[config.mk]
export PLATFORM = ihp-sg13g2
export DESIGN_NAME = sm_receiver
export DESIGN_NICKNAME = d
export VERILOG_FILES = /design/src/rtl/sm_receiver.sv
export SDC_FILE = /design/constraint.sdc
export NUM_CORES = 1
export LEC_CHECK = 0
export ABC_CLOCK_PERIOD_IN_PS = 1500
export BUFFER_PORTS_ARGS = -buffer_cell sg13g2_buf_2
export CAP_MARGIN = 10
export CORE_MARGIN = 24
export CORE_UTILIZATION = 50
export DETAILED_ROUTE_END_ITERATION = 16
export PLACE_DENSITY = 0.72
export SYNTH_ARGS = -nofsm -noshare
export SYNTH_HDL_FRONTEND = slang
export SYNTH_SLANG_ARGS = --single-unit
[constraint.sdc]
create_clock -name clk_mn -period 1.5 [get_ports clk_mn]
set_clock_uncertainty 0.15 [all_clocks]
set_input_delay 0.075 -clock clk_mn [delete_from_list [all_inputs] [get_ports clk_mn]]
set_output_delay 0.075 -clock clk_mn [all_outputs]
set_load 0.01 [all_outputs]
[src/rtl/sm_receiver.sv]
// sm_receiver: captures the sorter's sorted output stream into a local buffer,
// checks address sequencing, sort order and beat count, then serves the
// buffer through a one-cycle-latency registered read port until cleared.
module sm_receiver #(
  parameter int DATA_WIDTH       = 8,
  parameter int ELEMENT_NUM      = 16,
  parameter int LOG2_ELEMENT_NUM = 4,
  parameter int ASCENDING        = 1
) (
  input  logic                        clk_mn,
  input  logic                        rst,
  input  logic                        SM_valid,
  input  logic [LOG2_ELEMENT_NUM-1:0] SM_addr,
  input  logic [DATA_WIDTH-1:0]       SM_data,
  input  logic                        done,
  input  logic                        clear,
  input  logic                        rd_en,
  input  logic [LOG2_ELEMENT_NUM-1:0] rd_addr,
  output logic [DATA_WIDTH-1:0]       rd_data,
  output logic                        rd_valid,
  output logic                        result_valid,
  output logic [LOG2_ELEMENT_NUM:0]   beat_cnt,
  output logic                        addr_err,
  output logic                        order_err,
  output logic                        count_err,
  output logic                        overrun
);

  localparam int unsigned CW = LOG2_ELEMENT_NUM + 1;
  localparam logic [CW-1:0] LP_NUM = CW'(ELEMENT_NUM);

  typedef enum logic [1:0] {
    ST_IDLE,
    ST_COLLECT,
    ST_READY
  } state_t;

  state_t r_state;
  state_t w_state_next;

  logic [DATA_WIDTH-1:0] r_mem [ELEMENT_NUM];
  logic [DATA_WIDTH-1:0] r_prev_data;
  logic [CW-1:0]         r_beat_cnt;
  logic                  r_done_d;
  logic                  r_addr_err;
  logic                  r_order_err;
  logic                  r_count_err;
  logic                  r_overrun;
  logic [DATA_WIDTH-1:0] r_rd_data;
  logic                  r_rd_valid;

  logic          w_capture_open;
  logic          w_read_open;
  logic          w_result_valid;
  logic          w_beat;
  logic          w_overrun_hit;
  logic [CW-1:0] w_cnt_inc;
  logic [CW-1:0] w_cnt_after;
  logic          w_last_beat;
  logic          w_done_rise;
  logic          w_addr_bad;
  logic          w_order_bad;
  logic          w_rd_in_range;

  // Datapath qualifiers; clear masks every update in its cycle.
  always_comb begin
    w_beat        = SM_valid & w_capture_open & ~clear;
    w_overrun_hit = SM_valid & w_read_open & ~clear;
    w_cnt_inc     = r_beat_cnt + 1'b1;
    w_cnt_after   = w_beat ? w_cnt_inc : r_beat_cnt;
    w_last_beat   = w_beat && (w_cnt_inc == LP_NUM);
    w_done_rise   = done & ~r_done_d;
    w_addr_bad    = (SM_addr != r_beat_cnt[LOG2_ELEMENT_NUM-1:0]);
    if (ASCENDING != 0) begin
      w_order_bad = (r_beat_cnt != '0) && (SM_data < r_prev_data);
    end else begin
      w_order_bad = (r_beat_cnt != '0) && (SM_data > r_prev_data);
    end
    w_rd_in_range = ({1'b0, rd_addr} < LP_NUM);
  end

  // State register.
  always_ff @(posedge clk_mn or posedge rst) begin
    if (rst) begin
      r_state <= ST_IDLE;
    end else begin
      r_state <= w_state_next;
    end
  end

  // Next-state logic; the first beat may also be the last when ELEMENT_NUM is 1.
  always_comb begin
    w_state_next = r_state;
    if (clear) begin
      w_state_next = ST_IDLE;
    end else begin
      unique case (r_state)
        ST_IDLE: begin
          if (w_beat) begin
            w_state_next = w_last_beat ? ST_READY : ST_COLLECT;
          end
        end
        ST_COLLECT: begin
          if (w_last_beat) begin
            w_state_next = ST_READY;
          end
        end
        ST_READY: begin
          w_state_next = ST_READY;
        end
        default: begin
          w_state_next = ST_IDLE;
        end
      endcase
    end
  end

  // State-decoded outputs and enables.
  always_comb begin
    w_capture_open = 1'b0;
    w_read_open    = 1'b0;
    w_result_valid = 1'b0;
    unique case (r_state)
      ST_IDLE:    w_capture_open = 1'b1;
      ST_COLLECT: w_capture_open = 1'b1;
      ST_READY: begin
        w_read_open    = 1'b1;
        w_result_valid = 1'b1;
      end
      default: ;
    endcase
  end

  // Done edge detector; follows the raw level even across clear so a done
  // held high through a clear does not register a fresh rise.
  always_ff @(posedge clk_mn or posedge rst) begin
    if (rst) begin
      r_done_d <= 1'b0;
    end else begin
      r_done_d <= done;
    end
  end

  // Beat counter, previous-data register and sticky error flags.
  always_ff @(posedge clk_mn or posedge rst) begin
    if (rst) begin
      r_beat_cnt  <= '0;
      r_prev_data <= '0;
      r_addr_err  <= 1'b0;
      r_order_err <= 1'b0;
      r_count_err <= 1'b0;
      r_overrun   <= 1'b0;
    end else if (clear) begin
      r_beat_cnt  <= '0;
      r_addr_err  <= 1'b0;
      r_order_err <= 1'b0;
      r_count_err <= 1'b0;
      r_overrun   <= 1'b0;
    end else begin
      if (w_beat) begin
        r_beat_cnt  <= w_cnt_inc;
        r_prev_data <= SM_data;
        if (w_addr_bad) begin
          r_addr_err <= 1'b1;
        end
        if (w_order_bad) begin
          r_order_err <= 1'b1;
        end
      end
      if (w_overrun_hit) begin
        r_overrun <= 1'b1;
      end
      // Judged against the post-beat count so a rise alongside the final beat is legal.
      if (w_done_rise && (w_cnt_after != LP_NUM)) begin
        r_count_err <= 1'b1;
      end
    end
  end

  // Capture buffer, addressed by the internal beat counter; not reset or cleared.
  always_ff @(posedge clk_mn) begin
    if (w_beat) begin
      r_mem[r_beat_cnt[LOG2_ELEMENT_NUM-1:0]] <= SM_data;
    end
  end

  // Registered read port, live only in READY; out-of-range addresses return zero.
  always_ff @(posedge clk_mn or posedge rst) begin
    if (rst) begin
      r_rd_data  <= '0;
      r_rd_valid <= 1'b0;
    end else if (clear) begin
      r_rd_valid <= 1'b0;
    end else if (rd_en && w_read_open) begin
      r_rd_valid <= 1'b1;
      r_rd_data  <= w_rd_in_range ? r_mem[rd_addr] : '0;
    end else begin
      r_rd_valid <= 1'b0;
    end
  end

  assign rd_data      = r_rd_data;
  assign rd_valid     = r_rd_valid;
  assign result_valid = w_result_valid;
  assign beat_cnt     = r_beat_cnt;
  assign addr_err     = r_addr_err;
  assign order_err    = r_order_err;
  assign count_err    = r_count_err;
  assign overrun      = r_overrun;

endmodule

[ihp-sg13g2_excerpts/config.mk]
# From ihp-sg13g2/config.mk (excerpt)
# A value set with ?= is a default, which the design's own settings replace.
export DONT_USE_CELLS += \
sg13g2_lgcp_1 \
sg13g2_sighold \
sg13g2_slgcp_1 \
sg13g2_dfrbp_2
export IO_PLACER_V ?= Metal2
export IO_PLACER_H ?= Metal3
export CORE_MARGIN ?= 17.5
export PLACE_DENSITY ?= 0.65
export MIN_ROUTING_LAYER    ?= Metal2
export MAX_ROUTING_LAYER    ?= Metal5
[ihp-sg13g2_excerpts/tech.lef]
# From ihp-sg13g2/lef/sg13g2_tech.lef (excerpt)
LAYER Metal2
  TYPE ROUTING ;
  DIRECTION VERTICAL ;
  PITCH 0.48 ;
  WIDTH 0.20 ;
END Metal2
LAYER Metal3
  TYPE ROUTING ;
  DIRECTION HORIZONTAL ;
  PITCH 0.42 ;
  WIDTH 0.20 ;
END Metal3
LAYER Metal4
  TYPE ROUTING ;
  DIRECTION VERTICAL ;
  PITCH 0.48 ;
  WIDTH 0.20 ;
END Metal4
LAYER Metal5
  TYPE ROUTING ;
  DIRECTION HORIZONTAL ;
  PITCH 0.42 ;
  WIDTH 0.20 ;
END Metal5
# From ihp-sg13g2/lef/sg13g2_stdcell.lef (excerpt)
SITE CoreSite
  CLASS CORE ;
  SIZE 0.48 BY 3.78 ;
END CoreSite
[ihp-sg13g2_excerpts/setRC.tcl]
# From ihp-sg13g2/setRC.tcl (excerpt)
# kohm/um and pF/um, for estimates until the routed wires are extracted.
set_layer_rc -layer Metal2 -resistance 2.53519E-03 -capacitance 1.69121E-04
set_layer_rc -layer Metal3 -resistance 1.54329E-03 -capacitance 1.82832E-04
set_layer_rc -layer Metal4 -resistance 6.31424E-04 -capacitance 1.66454E-04
set_layer_rc -layer Metal5 -resistance 6.84051E-04 -capacitance 8.57431E-05
set_wire_rc -signal -resistance 2.07259E-03 -capacitance 1.73072E-04
set_wire_rc -clock -resistance 2.48603E-03 -capacitance 1.44812E-04
[ihp-sg13g2_excerpts/cells.lib]
/* Parts of the Liberty data used for synthesis and timing (excerpt, values as in the source).
   Cells: for some kinds of gate, the type with the most instances after synthesis. It also covers
   part of the worst setup path after layout. Some of that path's arcs have their delay table, with
   only the index points near the path's slews and loads. Of an arc's conditions, only those that
   set its delay on the path are kept. Further tables are examples, with their first few index
   points only. Everything else is left out. */
/* ihp-sg13g2/lib/sg13g2_stdcell_typ_1p20V_25C.lib */
library (sg13g2_stdcell_typ_1p20V_25C) {
  delay_model : table_lookup;
  capacitive_load_unit (1,pf);
  leakage_power_unit : "1pW";
  time_unit : "1ns";
  voltage_unit : "1V";
  nom_temperature : 25;
  nom_voltage : 1.2;
  operating_conditions (sg13g2_stdcell_typ_1p20V_25C) {
    process : 1;
    temperature : 25;
    voltage : 1.2;
  }
  power_lut_template (POWER_7x7ds1) {
    variable_1 : input_transition_time;
    variable_2 : total_output_net_capacitance;
  }
  lu_table_template (TIMING_DELAY_7x7ds1) {
    variable_1 : input_net_transition;
    variable_2 : total_output_net_capacitance;
  }
  power_lut_template (passive_POWER_7x1ds1) {
    variable_1 : input_transition_time;
  }
  cell (sg13g2_a221oi_1) {
    area : 14.5152;
    pin (Y) {
      direction : "output";
      function : "!((A1*A2)+(B1*B2)+C1)";
      max_capacitance : 0.3;
      timing () {
        related_pin : "B2";
        timing_sense : negative_unate;
        timing_type : combinational;
        when : "(A1 * !A2 * B1 * !C1)";
        cell_fall (TIMING_DELAY_7x7ds1) {
          index_1 ("0.0186, 0.0966");
          index_2 ("0.001, 0.0234, 0.039");
          values ( \
            "0.0498867, 0.144557, 0.208951", \
            "0.0800068, 0.18212, 0.247017" \
          );
        }
      }
    }
    pin (A1) {
      direction : "input";
      capacitance : 0.00296655;
      rise_capacitance : 0.00294125;
      fall_capacitance : 0.00299185;
    }
    pin (A2) {
      direction : "input";
      capacitance : 0.00300247;
      rise_capacitance : 0.00305076;
      fall_capacitance : 0.00295419;
    }
    pin (B1) {
      direction : "input";
      capacitance : 0.00292453;
      rise_capacitance : 0.00291621;
      fall_capacitance : 0.00293285;
    }
    pin (B2) {
      direction : "input";
      capacitance : 0.00302059;
      rise_capacitance : 0.00308525;
      fall_capacitance : 0.00295594;
    }
    pin (C1) {
      direction : "input";
      capacitance : 0.0028559;
      rise_capacitance : 0.00293337;
      fall_capacitance : 0.00277843;
    }
  }
  cell (sg13g2_buf_2) {
    area : 9.072;
    pin (X) {
      direction : "output";
      function : "A";
      max_capacitance : 0.6;
      timing () {
        related_pin : "A";
        timing_sense : positive_unate;
        timing_type : combinational;
        cell_fall (TIMING_DELAY_7x7ds1) {
          index_1 ("0.0186, 0.0966, 0.174");
          index_2 ("0.001, 0.0468, 0.078");
          values ( \
            "0.0610477, 0.122568, 0.157706", \
            "0.0973287, 0.160149, 0.195372", \
            "0.121182, 0.185907, 0.221283" \
          );
        }
      }
    }
    pin (A) {
      direction : "input";
      capacitance : 0.00261926;
      rise_capacitance : 0.002663;
      fall_capacitance : 0.00257552;
    }
  }
  cell (sg13g2_dfrbpq_1) {
    area : 48.9888;
    cell_leakage_power : 510.516;
    pin (Q) {
      direction : "output";
      function : "IQ";
      max_capacitance : 0.3;
    }
    pin (CLK) {
      direction : "input";
      capacitance : 0.00276968;
      rise_capacitance : 0.00296935;
      fall_capacitance : 0.00253673;
      internal_power () {
        rise_power (passive_POWER_7x1ds1) {
          index_1 ("0.0186, 0.0966");
          values ( \
            "0.0110468, 0.0106605" \
          );
        }
      }
    }
    pin (D) {
      direction : "input";
      capacitance : 0.00141962;
      rise_capacitance : 0.00140953;
      fall_capacitance : 0.00142972;
    }
    pin (RESET_B) {
      direction : "input";
      capacitance : 0.00508666;
      rise_capacitance : 0.00509659;
      fall_capacitance : 0.00507838;
    }
    ff (IQ,IQN) {
      clear : "RESET_B'";
      clocked_on : "CLK";
      next_state : "D";
    }
  }
  cell (sg13g2_inv_1) {
    area : 5.4432;
    pin (Y) {
      direction : "output";
      function : "!(A)";
      max_capacitance : 0.3;
      timing () {
        related_pin : "A";
        timing_sense : negative_unate;
        timing_type : combinational;
        cell_rise (TIMING_DELAY_7x7ds1) {
          index_1 ("0.0186, 0.0966");
          index_2 ("0.001, 0.0234");
          values ( \
            "0.0205647, 0.0848969", \
            "0.0398334, 0.127379" \
          );
        }
      }
    }
    pin (A) {
      direction : "input";
      capacitance : 0.00286745;
      rise_capacitance : 0.0029192;
      fall_capacitance : 0.00281571;
    }
  }
  cell (sg13g2_mux2_1) {
    area : 18.144;
    cell_leakage_power : 246.339;
    pin (X) {
      direction : "output";
      function : "(!S*A0)+(S*A1)";
      max_capacitance : 0.3;
      internal_power () {
        related_pin : "S";
        rise_power (POWER_7x7ds1) {
          index_1 ("0.0186, 0.0966, 0.174");
          index_2 ("0.001, 0.0234, 0.039");
          values ( \
            "0.00907677, 0.00945737, 0.00948487", \
            "0.00898543, 0.00934673, 0.00940513", \
            "0.00895423, 0.00924473, 0.00930633" \
          );
        }
      }
    }
    pin (A0) {
      direction : "input";
      capacitance : 0.00278055;
      rise_capacitance : 0.00282301;
      fall_capacitance : 0.00273808;
    }
    pin (A1) {
      direction : "input";
      capacitance : 0.00288461;
      rise_capacitance : 0.0029269;
      fall_capacitance : 0.00284232;
    }
    pin (S) {
      direction : "input";
      capacitance : 0.00505031;
      rise_capacitance : 0.00509659;
      fall_capacitance : 0.00500403;
    }
  }
  cell (sg13g2_nand3_1) {
    area : 9.072;
    pin (Y) {
      direction : "output";
      function : "!(A*B*C)";
      max_capacitance : 0.3;
      timing () {
        related_pin : "A";
        timing_sense : negative_unate;
        timing_type : combinational;
        cell_fall (TIMING_DELAY_7x7ds1) {
          index_1 ("0.0186, 0.0966, 0.174");
          index_2 ("0.001, 0.0234");
          values ( \
            "0.0439296, 0.180243", \
            "0.0694206, 0.217081", \
            "0.0856332, 0.252329" \
          );
        }
      }
    }
    pin (A) {
      direction : "input";
      capacitance : 0.00287977;
      rise_capacitance : 0.00291574;
      fall_capacitance : 0.0028438;
    }
    pin (B) {
      direction : "input";
      capacitance : 0.00300949;
      rise_capacitance : 0.00311491;
      fall_capacitance : 0.00290407;
    }
    pin (C) {
      direction : "input";
      capacitance : 0.00297917;
      rise_capacitance : 0.00310025;
      fall_capacitance : 0.00285809;
    }
  }
  cell (sg13g2_o21ai_1) {
    area : 9.072;
    cell_leakage_power : 126.64;
    pin (Y) {
      direction : "output";
      function : "!((A1+A2)*B1)";
      max_capacitance : 0.3;
      timing () {
        related_pin : "B1";
        timing_sense : negative_unate;
        timing_type : combinational;
        when : "(!A1 * A2)";
        cell_rise (TIMING_DELAY_7x7ds1) {
          index_1 ("0.0186, 0.0966, 0.174");
          index_2 ("0.001, 0.0234");
          values ( \
            "0.0262113, 0.103863", \
            "0.049992, 0.147256", \
            "0.0625123, 0.18345" \
          );
        }
      }
    }
    pin (A1) {
      direction : "input";
      capacitance : 0.00337155;
      rise_capacitance : 0.00346418;
      fall_capacitance : 0.00327892;
    }
    pin (A2) {
      direction : "input";
      capacitance : 0.0033406;
      rise_capacitance : 0.00352754;
      fall_capacitance : 0.00315366;
    }
    pin (B1) {
      direction : "input";
      capacitance : 0.00320963;
      rise_capacitance : 0.00329962;
      fall_capacitance : 0.00311964;
    }
  }
}
After elaboration in Yosys (flattened, before gate mapping)
Memory sizes are Yosys's and may differ from the RTL's. A register that Yosys moved wholly into a read port is not among the register bits.
Index checks and enable logic that the tools add are counted.
- flip-flop bits (word level): 21
- bits in latches: 0
- RAM bits: 128
- ROM bits: 0
- word-level logic and storage cells: 66
- memories: 1
- memories (memory ; depth ; bits a word ; read ports ; clocked after Yosys merged registers in ; wr ports ; RTL line ; text):
    r_mem ; 16 ; 8 ; 1 ; 1 ; 1 ; 41 ; logic [DATA_WIDTH-1:0] r_mem [ELEMENT_NUM];
- add/sub/neg operators: 1
- multiply operators: 0
- divide/modulo/power cells: 0
- magnitude comparators: 1
- equality and inequality tests: 7
- shift operators: 0
- mux-type cells: 23
- bitwise gates (word level): 7
- reduce and logical (&&, ||, !) cells: 17
- operators with widths (operator ; number):
    $mux W1 ; 16
    $mux W5 ; 2
    $reduce_and A2 Y1 ; 5
    $reduce_bool A2 Y1 ; 5
    $lt A8 B8 Y1 ; 1
    $mux W2 ; 4
    $ne A3 B3 Y1 const B ; 2
    $pmux W2 S3 ; 1
    $add A5 B1 Y5 const B ; 1
    $and A1 B1 Y1 ; 5
    $eq A5 B5 Y1 const B ; 1
    $ne A5 B5 Y1 const B ; 1
    $reduce_bool A5 Y1 ; 1
    $logic_and A1 B1 Y1 ; 4
    $ne A4 B4 Y1 ; 1
    $eq A2 B1 Y1 const B ; 1
    $eq A2 B2 Y1 const B ; 1
    $logic_not A2 Y1 ; 1
    $not A1 Y1 ; 2
    $reduce_or A2 Y1 ; 1

Longest topological paths before layout
- depth after elaboration: 10
- mapped depth: 9

Worst setup path after synthesis
Ideal clock, no wire load.
- kind: register -> register
- start: register r_state[1]
- end: memory r_mem[10][7]
- data arrival time: 984 ps
- data required time: 1228 ps
- path slack: 244 ps
- cell stages (with the launch flop): 8
- clock period less this slack: 1256 ps
- cell sequence: dfrbpq_1 nor2b_2 and2_2 buf_8 nand3_1 nor2_2 buf_8 mux2_1
- word-level cells in the longest chain between the ends: 7
- elaborated cells between the ends (all ways): 8
- classes of those cells: 1 x eq/ne; 3 x mux; 2 x bitwise; 2 x reduce/logical
- RTL lines (element ; RTL line ; text):
    start, declared ; 38 ; state_t r_state;
    start signal, assigned ; 87 ; r_state <= w_state_next;
    $eq A2 B1 Y1 or $logic_not A2 Y1 (tied branches) ; 123 ; unique case (r_state)
    $reduce_or A2 Y1 (no source line) * ; - ;
    $mux W1 * ; 123 ;
    $and A1 B1 Y1 * (2 in a row) ; 67 ; w_beat = SM_valid & w_capture_open & ~clear;
    $mux W1 * ; 182 ; if (w_beat) begin
    $mux W1 (implied by the code) * ; 183 ; r_mem[r_beat_cnt[LOG2_ELEMENT_NUM-1:0]] <= SM_data;
    end, declared ; 41 ;
Every way passes the cells marked *; elsewhere a longest branch is shown, timed or not.

Final worst setup path
- start: register r_state[1]
- end: register r_rd_data[6], in the netlist rd_data[6] (read register of r_mem)
- word-level cells in the longest chain between the ends: 4
- RTL lines (element ; RTL line ; text):
    $eq A2 B2 Y1 ; 123 ;
    $mux W1 ; 123 ;
    $logic_and A1 B1 Y1 ; 194 ; end else if (rd_en && w_read_open) begin
    $reduce_and A2 Y1 (no source line) ; - ;
    end, declared ; 49 ; logic [DATA_WIDTH-1:0] r_rd_data;
No other way between the ends.
A chain may end at the register's enable or synchronous reset.

The excerpt's cells in the synthesized netlist
- cells by type (cell type ; number ; total area (µm²)):
    dfrbpq_1 ; 157 ; 7691.2
    mux2_1 ; 134 ; 2431.3
    o21ai_1 ; 22 ; 199.6
    buf_2 ; 14 ; 127.0
    inv_1 ; 10 ; 54.4
    a221oi_1 ; 5 ; 72.6
    nand3_1 ; 4 ; 36.3
    other types (32) ; 179 ; 2897.4
    all cells ; 525 ; 13509.9

Worst setup path after layout, arc by arc
Extracted parasitics: loads include the wires, and delays are computed at the effective capacitance, not at the whole load.
- kind: register -> register
- clock arrival at the launching flip-flop: 0.3659 ns
- arcs (cell type ; timing arc ; edges ; input wire delay (ns) ; slew at the input (ns) ; output load (pF) ; arc delay (ns)):
    dfrbpq_1 ; CLK->Q ; rise->rise ; 0.0000 ; 0.0235 ; 0.0157 ; 0.2014
    nand2b_1 ; B->Y ; rise->fall ; 0.0002 ; 0.0719 ; 0.0084 ; 0.0878
    inv_1 ; A->Y ; fall->rise ; 0.0001 ; 0.0646 ; 0.0109 ; 0.0665
    nand3_1 ; A->Y ; rise->fall ; 0.0000 ; 0.0585 ; 0.0076 ; 0.0991
    buf_4 ; A->X ; fall->fall ; 0.0001 ; 0.0888 ; 0.0408 ; 0.1234
    buf_2 ; A->X ; fall->fall ; 0.0014 ; 0.0462 ; 0.0442 ; 0.1316
    nor3_2 ; A->Y ; fall->rise ; 0.0007 ; 0.0805 ; 0.0102 ; 0.1311
    buf_8 ; A->X ; rise->rise ; 0.0001 ; 0.1025 ; 0.0334 ; 0.1082
    a221oi_1 ; B2->Y ; rise->fall ; 0.0006 ; 0.0327 ; 0.0097 ; 0.0925
    o21ai_1 ; B1->Y ; fall->rise ; 0.0002 ; 0.1203 ; 0.0030 ; 0.0631
- data arrival time: 1.4740 ns
- data required time: 1.5872 ns
- path slack: 0.1132 ns

==> results.yml <==
status:
  status: "complete, but fails checks"
  violations: "fanout limit"
clocking:
  cts-root-buf: "buf_8"
  clock_path_buffers: 3
  numCtsBuffers: 49
  clkTransAtPathRegs_ns: 0.02
  clock_latency_ns: 0.37
  cts_tree: "done"
  htree_levels: 5
  cts_sinks: 157
floorplan:
  start_util_pct: 51.84
  tap_cells: 0
  dieHeight_um: 212.4
  row_count: 42
  coreArea_um2: 26060
  io_pins: 41
  die_area_um2: 45100
  die_w_um: 212.4
drt:
  drc_errors: 0
  drt_iter0_markers: 129
  via_count: 4627
  vias_per_cell: 5.978
  wl_per_cell_um: 31.39
  drt-metal2-wl_um: 12910
  wirelength_um: 24300
  metal4_length_um: 249
  ant_nets: 0
  dr.pass1.iters: 4
  wl_metal3_um: 11140
flow_run:
  drv_cap: 0
critical_path:
  cp_max_fo: 7
  startpoint: "r_state[1]"
  start_kind: "flop"
  arrival_ns: 1.47
  r2r_start: "r_state[1]"
  endpoint_kind: "flop"
  critPathKind: "reg -> reg"
  cp.required_ns: 1.59
timing:
  slew-limit-headroom_pct: 88.34
  setup_viol: 0
  setup_tns_ns: 0
  worst_hold_slack_ns: 0.03221
  final_hold_viol_count: 0
  tightest_slew_ns: 0.2923
  fin_ws_ns: 0.1132
  fmax_mhz: 721.1
  fin_crit_sh_pct: 92.45
  min_period_ns: 1.387
  slew_viol_final: 0
  drv_fanout: 1
synth:
  yosysUniqueCellTypes: 39
  syn-cell-area_um2: 13510
  synth-seq-cells: 157
  synth_top_area_cell: "dfrbpq_1"
  synth_top_area_share_pct: 56.93
  synth_compound_area_share_pct: 3.101
  yosys-top-cells-area: "dfrbpq_1, mux2_1, mux4_1, buf_4, o21ai_1"
  synth.most_common_cell: "dfrbpq_1"
  netlist_instances: 525
  seq_area_frac_synth_pct: 56.93
  synth_xor_area_share_pct: 0.6446
  synth_top_flop_cell: "dfrbpq_1"
  avgSynthCellArea_um2: 25.73
  ys_warn_count: 1
  synth_comb_area_leader: "multiplexers"
  synthMuxAreaShare_pct: 27.76
  synthSimpleGateAreaFrac_pct: 5.694
  synthTopCellsByCount: "dfrbpq_1, mux2_1, mux4_1"
global_routing:
  grt_util_all_layers_pct: 7.427
  grt_max_degree: 17
  gr-total-overflow: 0
  grt_pass1_vias: 5077
  antenna_found_initial: 0
  grt_pass1_wl_um: 37480
min_path:
  hp-class: "in -> reg"
  hold_start: "done"
cells_and_area:
  final_util_pct: 63.45
  final_cells: 774
  final_nets: 795
  drive_gt1_share_pct: 17.83
  design_area_um2: 16540
  syn_to_final_growth_pct: 22.40
  n_antenna_cell: 0
placement:
  hpwl_um: 17590
  place_area_um2: 14680
  pre_cts_ws_ns: 0.03115
  place_congestion: 0.5048
  placedCellCount: 702
  io_buffers: 40
pwr:
  vdd_drop_max_mv: 16.44
  p_total_mw: 11.23
  p_leak_nw: 726.0
  cellPowerDensity_nw_per_um2: 678.8
worst max-delay path, stage by stage (launching register included):
cell,delay [ns]
dfrbpq_1,0.20
nand2b_1,0.09
inv_1,0.07
nand3_1,0.10
buf_4,0.12
buf_2,0.13
nor3_2,0.13
buf_8,0.11
a221oi_1,0.09
o21ai_1,0.06
final cells by class:
type                            instances  area, µm²
Clock buffer                           49       1504
Timing Repair Buffer                  123       1290
Sequential cell                       157       7691
Fill cell                            1176       9526
Tie cell                              128      929.0
Inverter                               12      79.83
Multi-Input combinational cell        302       5026
Clock inverter                          3      16.33
metal layers:
layer   vias to the layer above  share of wire (%)  track usage (%)
Metal3                       36                 46            12.52
Metal2                     2174                 53            17.63
Metal4                        0                1.0          0.07775
Metal1                     2417                  -                -
Metal5                        -                  0                0
power by group:
group          internal [mW]  switching (mW)
registers               5.97          0.0864
logic                  0.339           0.248
clock network           3.17            1.41
layout by cell type (no fill, tap or decap), types with 6 or more instances in the layout:
master | Yosys | layout
o21ai_1 | 22 | 22
buf_8 | 7 | 37
buf_1 | 7 | 35
nand2_1 | 12 | 12
mux2_1 | 134 | 134
buf_4 | 17 | 9
a21oi_1 | 10 | 10
nor4_1 | 8 | 8
inv_1 | 10 | 13
nor2b_1 | 15 | 15
dlygate4sd3_1 | 0 | 18
buf_2 | 14 | 57
mux4_1 | 32 | 32
tiehi | 1 | 128
and2_1 | 6 | 6
buf_16 | 0 | 16
nor2_1 | 12 | 12
dfrbpq_1 | 157 | 157
worst paths after layout:
kind / slack, ns / cells after the start / to
hold reg to reg: 0.14 / 2 / r_prev_data[3]
setup / recovery: 0.11 / 9 / rd_data[6]
max in group asynchronous: 0.55 / 4 / rd_data[0]
setup reg to reg: 0.11 / 9 / rd_data[6]
min in group asynchronous: 0.28 / 3 / addr_err
hold / removal: 0.03 / 2 / r_done_d
timing repair:
item                       CTS  global route
hold endpoints to repair    98             0
setup buffers                0             2
hold buffers                19             0
setup endpoints to repair    0            26
resized for setup            0             1
flip-flops by register name, summed over array words and instances (netlist names), 2 cells and up:
register and flops:
r_mem 128, r_prev_data 8, rd_data 8, beat_cnt 5, r_state 2
kinds of logic (layout without fill, tap and decap cells):
logic type,after synthesis,in the layout
XOR/XNOR,6,6
AND/OR/NAND/NOR,83,83
multiplexers,171,171
flip-flops,157,157
AO/OA/AOI/OAI,42,42
buffers and inverters,65,187
other,1,128
No activity file was read; power rests on OpenSTA's default activity.
